[src/rtl/instr_mem_loadable.sv]
// Byte-addressed instruction memory for the MIPS fetch stage.
// Registered 1-cycle read, fetch request/stall handshake, alignment and
// range error detection, and a byte-serial program-load port.
module instr_mem_loadable #(
  parameter int unsigned DEPTH_BYTES = 256,
  parameter bit          BIG_ENDIAN  = 1'b1,
  parameter logic [31:0] NOP_WORD    = 32'h0000_0000
) (
  input  logic                          clk,
  input  logic                          rst_n,
  input  logic                          fetch_req,
  input  logic [31:0]                   fetch_addr,
  input  logic                          fetch_stall,
  output logic [31:0]                   instruction,
  output logic                          instr_valid,
  output logic                          fetch_err,
  input  logic                          load_start,
  input  logic                          load_valid,
  input  logic [7:0]                    load_byte,
  input  logic                          load_last,
  output logic                          load_busy,
  output logic                          load_done,
  output logic                          load_ovf,
  output logic [$clog2(DEPTH_BYTES):0]  load_count
);

  localparam int unsigned AW        = $clog2(DEPTH_BYTES);
  localparam int unsigned CW        = AW + 1;
  localparam logic [31:0] LAST_WORD = 32'(DEPTH_BYTES - 4);
  localparam logic [CW-1:0] PTR_FULL = CW'(DEPTH_BYTES);

  typedef enum logic {
    S_IDLE = 1'b0,
    S_LOAD = 1'b1
  } state_t;

  state_t        r_state;
  logic [CW-1:0] r_load_ptr;
  logic          r_load_busy;
  logic          r_load_done;
  logic          r_load_ovf;
  logic [31:0]   r_instruction;
  logic          r_instr_valid;
  logic          r_fetch_err;
  logic [7:0]    r_mem [DEPTH_BYTES];

  logic          w_ptr_full;
  logic          w_wr_en;
  logic          w_addr_ok;
  logic          w_accept;
  logic [AW-1:0] w_base;
  logic [7:0]    w_b0;
  logic [7:0]    w_b1;
  logic [7:0]    w_b2;
  logic [7:0]    w_b3;
  logic [31:0]   w_word;

  // The pointer doubles as the byte count; it saturates at DEPTH_BYTES.
  assign w_ptr_full = (r_load_ptr == PTR_FULL);
  assign w_wr_en    = (r_state == S_LOAD) & ~load_start & load_valid & ~w_ptr_full;

  // Full 32-bit compare so high addresses never wrap into the array.
  assign w_addr_ok  = (fetch_addr[1:0] == 2'b00) && (fetch_addr <= LAST_WORD);
  assign w_accept   = (r_state == S_IDLE) & fetch_req & ~fetch_stall & ~load_start;

  // Bad addresses are steered to word 0 so no index ever leaves the array.
  assign w_base = w_addr_ok ? fetch_addr[AW-1:0] : '0;
  assign w_b0   = r_mem[w_base];
  assign w_b1   = r_mem[w_base + AW'(1)];
  assign w_b2   = r_mem[w_base + AW'(2)];
  assign w_b3   = r_mem[w_base + AW'(3)];
  assign w_word = BIG_ENDIAN ? {w_b0, w_b1, w_b2, w_b3} : {w_b3, w_b2, w_b1, w_b0};

  // Byte-wide storage; deliberately not reset so contents survive rst_n.
  always_ff @(posedge clk) begin
    if (w_wr_en) begin
      r_mem[r_load_ptr[AW-1:0]] <= load_byte;
    end
  end

  // Load state machine: pointer, overflow flag and done pulse.
  always_ff @(posedge clk or negedge rst_n) begin
    if (!rst_n) begin
      r_state     <= S_IDLE;
      r_load_ptr  <= '0;
      r_load_busy <= 1'b0;
      r_load_done <= 1'b0;
      r_load_ovf  <= 1'b0;
    end else begin
      r_load_done <= 1'b0;
      case (r_state)
        S_IDLE: begin
          if (load_start) begin
            r_state     <= S_LOAD;
            r_load_busy <= 1'b1;
            r_load_ptr  <= '0;
            r_load_ovf  <= 1'b0;
          end
        end
        S_LOAD: begin
          if (load_start) begin
            r_load_ptr <= '0;
            r_load_ovf <= 1'b0;
          end else if (load_valid) begin
            if (w_ptr_full) begin
              r_load_ovf <= 1'b1;
            end else begin
              r_load_ptr <= r_load_ptr + CW'(1);
            end
            if (load_last) begin
              r_state     <= S_IDLE;
              r_load_busy <= 1'b0;
              r_load_done <= 1'b1;
            end
          end
        end
      endcase
    end
  end

  // Fetch output register: stall holds, accept updates, otherwise drop valid.
  always_ff @(posedge clk or negedge rst_n) begin
    if (!rst_n) begin
      r_instruction <= '0;
      r_instr_valid <= 1'b0;
      r_fetch_err   <= 1'b0;
    end else if (fetch_stall) begin
      r_instruction <= r_instruction;
      r_instr_valid <= r_instr_valid;
      r_fetch_err   <= r_fetch_err;
    end else if (w_accept) begin
      r_instruction <= w_addr_ok ? w_word : NOP_WORD;
      r_instr_valid <= 1'b1;
      r_fetch_err   <= ~w_addr_ok;
    end else begin
      r_instr_valid <= 1'b0;
    end
  end

  assign instruction = r_instruction;
  assign instr_valid = r_instr_valid;
  assign fetch_err   = r_fetch_err;
  assign load_busy   = r_load_busy;
  assign load_done   = r_load_done;
  assign load_ovf    = r_load_ovf;
  assign load_count  = r_load_ptr;

endmodule

[config.mk]
export PLATFORM = asap7
export DESIGN_NAME = instr_mem_loadable
export DESIGN_NICKNAME = d
export VERILOG_FILES = /design/src/rtl/instr_mem_loadable.sv
export SDC_FILE = /design/constraint.sdc
export NUM_CORES = 2
export LEC_CHECK = 0
export ABC_AREA = 0
export BUFFER_PORTS_ARGS = -buffer_cell BUFx2_ASAP7_75t_R
export CAP_MARGIN = 5
export CORE_MARGIN = 1.5
export CORE_UTILIZATION = 30
export CORNER = WC
export DETAILED_ROUTE_END_ITERATION = 8
export PLACE_DENSITY = 0.53
export SLEW_MARGIN = 20
export SYNTH_ARGS = -nofsm -noshare
export SYNTH_HDL_FRONTEND = slang
export SYNTH_SLANG_ARGS = --single-unit
[constraint.sdc]
# times in ps, capacitances in fF
create_clock -name clk -period 590 [get_ports clk]
set_clock_uncertainty 5 [all_clocks]
set_input_delay 118 -clock clk [delete_from_list [all_inputs] [get_ports clk]]
set_output_delay 118 -clock clk [all_outputs]
set_load 0.5 [all_outputs]
==> impl_metrics.csv <==
group,metric,value,unit
outcome,status,"finished, violations left",
outcome,violations,"setup timing",
critical_path,cp.required,747,ps
critical_path,cp_top_family,"simple AND/OR/NAND/NOR gates",
power_and_ir_drop,p_per_area,4419,nW/um2
global_route,track_usage,9.556,%
clock_network,cts_tree,"built",
routing,detail-route-antenna-nets,0,
routing,wl,43.90,mm
critical_path,critPathCapture,"r_mem[50][6]",
global_route,grt_first_pass_wirelength,60.54,mm
clock_network,clk_pin_slew,25,ps
die,row_count,256,
sta,rsz0062_at_grt,"yes",
critical_path,path_depth,9,
die,fp.dieW,72.48,um
sta,hold_viol_final,0,
routing,remaining_drc_errors,0,
synthesis,ys_top_cells_by_count,"2512 x AO21x1, 2048 x DFFHQNx1, 2044 x NOR2x1",
critical_path,max_stage_delay,94,ps
final_layout,drive_above_1_share,25.14,%
sta,relSlewSlack,23.99,%
synthesis,synth_area_leaders,"DFFHQNx1 41%, AO21x1 15%, NOR2x1 12%",
sta,fmax,1.652,GHz
critical_path,crit_chain,"AND4x1, AND5x2, OR5x1, BUFx6f, NOR2x1, BUFx6f, AND2x2, NOR2x1, AO21x1",
flow_run,cap_violations,0,
die,die_h,72.48,um
critical_path,reg2reg_slack,-15,ps
synthesis,avgSynthCellArea,0.1304,um2
clock_network,clock_latency,178,ps
final_layout,final_cells,12160,
sta,layout_min_cycle_time,605.4,ps
die,num_io_pins,93,
place,routabilityCongestion,0.5896,
global_route,first_global_vias,86150,
critical_path,cp_slowest_cell,"DFFASRHQNx1",
routing,drt_first_pass_iters,7,
clock_network,ctsRootBufferMaster,"BUFx16f",
power_and_ir_drop,p_leak,21540,nW
min_path,hold_class,"input port to register",
clock_network,cts_max_path_buffers,4,
sta,tns,-371.9,ps
sta,maxSlewViolCount,0,
critical_path,crit_buf_inv,2,
final_layout,area_delta_synth_final,9.135,%
critical_path,reg2reg_from,"load_count[3]",
synthesis,ys.flop_type,"DFFHQNx1",
synthesis,synthMostInstantiatedCell,"AO21x1",
critical_path,startpoint_type,"register",
final_layout,nets,11340,
final_layout,antenna_cells,0,
clock_network,numCtsBuffers,124,
synthesis,async_flop_share,2.243,%
synthesis,synth-seq-area-share,42.46,%
die,die_area,5254,um2
critical_path,rr_endpoint,"r_mem[50][6]",
synthesis,synth.distinct_cells,35,
sta,fin_crit_sh,102.6,%
final_layout,fill_cells,21690,
power_and_ir_drop,ir_worst_vdd,2.761,mV
critical_path,crit_type,"register to register",
synthesis,synth_top_cell_area_share,41.23,%
synthesis,syn-cell-area,1448,um2
routing,post_drt_wl_per_cell,3.611,um
routing,drt_iter0_markers,2336,
place,dpl.cell_count,11900,
sta,tightestPinTransition,243.2,ps
routing,vias_per_cell,8.612,
place,place_hpwl,30.25,mm
global_route,overflow,0,
critical_path,end_kind,"register",
critical_path,critPathMaxFanout,16,
die,start_util,30.17,%
place,portBuffers,92,
critical_path,critPathLaunch,"load_count[3]",
clock_network,htreeDepth,3,
synthesis,synth_seq_cells,2095,
critical_path,crit_arrival,762,ps
die,core,4800,um2
sta,setup_viol,32,
critical_path,ff2ff_path_depth,9,
sta,worst_slack,-15.38,ps
synthesis,synth_cells,11110,
clock_network,clock-sinks,2095,
synthesis,yosysWarningCount,1,
global_route,grt_max_degree,62,
synthesis,synth_top_cell_by_area,"DFFHQNx1",
routing,num_vias,104700,
==> logic make-up (layout without fill, tap and decap cells) <==
| logic type | Yosys count | after routing | share of synthesized area, % |
|---|---|---|---|
| simple gates | 3132 | 3132 | 19.17 |
| xor+xnor | 3 | 3 | 0.03322 |
| buf+inv | 1499 | 1728 | 6.810 |
| compound gates | 4381 | 4381 | 31.52 |
| other cells | 1 | 47 | 0.003020 |
| flops | 2095 | 2095 | 42.46 |
==> registers in the layout, summed over array words and instances, names as in the netlist <==
register and flops:
instruction 32, load_busy 1, load_count 9, r_mem 2048, r_state 1, load_ovf 1, load_done 1, fetch_err 1
instr_valid 1
==> cells in the final DEF (no fill, tap or decap), drive strengths merged, types with 38 or more instances in the layout <==
cell type  Yosys  routed
DFFASRHQN     47      47
OA31          45      45
AO21        2512    2512
TIEHI          1      47
AOI21        130     130
BUF         1079    1280
OR2          291     291
AOI211       158     158
OA21         497     497
AND2         316     316
NOR2        2057    2057
OAI21        358     358
DFFHQN      2048    2048
AOI22         38      38
AO32         120     120
AO221        150     150
AND5          84      84
NAND2        170     170
INV          420     443
OA211        288     288
OR3          178     178
==> worst register-to-register path, stage delays in order (launching register included) <==
cell	delay (ps)
DFFASRHQNx1	94
AND4x1	47
AND5x2	56
OR5x1	80
BUFx6f	37
NOR2x1	35
BUFx6f	48
AND2x2	118
NOR2x1	33
AO21x1	37
==> power breakdown <==
part	internal (mW)	total [mW]	switching [mW]	leakage [nW]
sequential	3.31	3.34	0.0160	6920
combinational	0.198	0.482	0.271	13200
clock	1.93	3.17	1.23	1470
total	5.44	6.98	1.52	21500
==> layout make-up <==
type / instances / area, um2 / share of cell area (%)
multi-input cells: 7516 / 737.3 / 46.65
flip-flops and latches: 2095 / 615.0 / 38.91
repair buffers: 1084 / 116.9 / 7.396
clock buffers: 196 / 64.74 / 4.095
well taps: 770 / 22.45 / 1.420
inverters: 420 / 18.57 / 1.175
clock inverters: 28 / 3.630 / 0.2297
tie cells: 47 / 2.056 / 0.1301
==> per-stage QoR <==
stage | area [um2] | power (mW) | hold slack (ps) | worst slack (ps) | util [%]
floorplan | 1454 | 3.788 | 76.66 | -46.36 | -
global placement | 1506 | 3.922 | 90.44 | -148.6 | 31.39
detailed placement | 1507 | 3.921 | 90.65 | -147.3 | 31.39
CTS | 1578 | 7.003 | 1.430 | -9.474 | 32.87
global route | 1581 | 7.127 | 14.07 | -23.33 | 32.93
finish | 1581 | 6.985 | 33.30 | -15.38 | 32.93
==> repair_timing <==
item / CTS / global route
setup buffers: 6 / 3
hold endpoints to repair: 110 / 0
pin swaps: 1 / 0
resized for setup: 10 / 31
hold buffers: 21 / 0
setup endpoints to repair: 89 / 564
==> worst min path at each step <==
stage                     cells past startpoint             to           from  slack, ps
after CTS                                     3  r_mem[251][1]   load_byte[1]          1
after global routing                          3  r_mem[251][1]   load_byte[1]         14
after floorplan                               1      fetch_err      fetch_err         77
after detailed placement                      2  r_mem[102][6]  r_mem[102][6]         91
final                                         3  r_mem[251][1]   load_byte[1]         33
after global placement                        2  r_mem[101][5]  r_mem[101][5]         90
==> metal layers <==
layer	wire, um	GRT usage [%]	part of all wire, %
M3	20060	18.41	46
M2	19080	24.71	43
M4	4130	2.342	9.4
M5	614	1.075	1.4
M7	15	0.02909	0.034
M6	0	0	0
(Power assumes the default switching activity.)
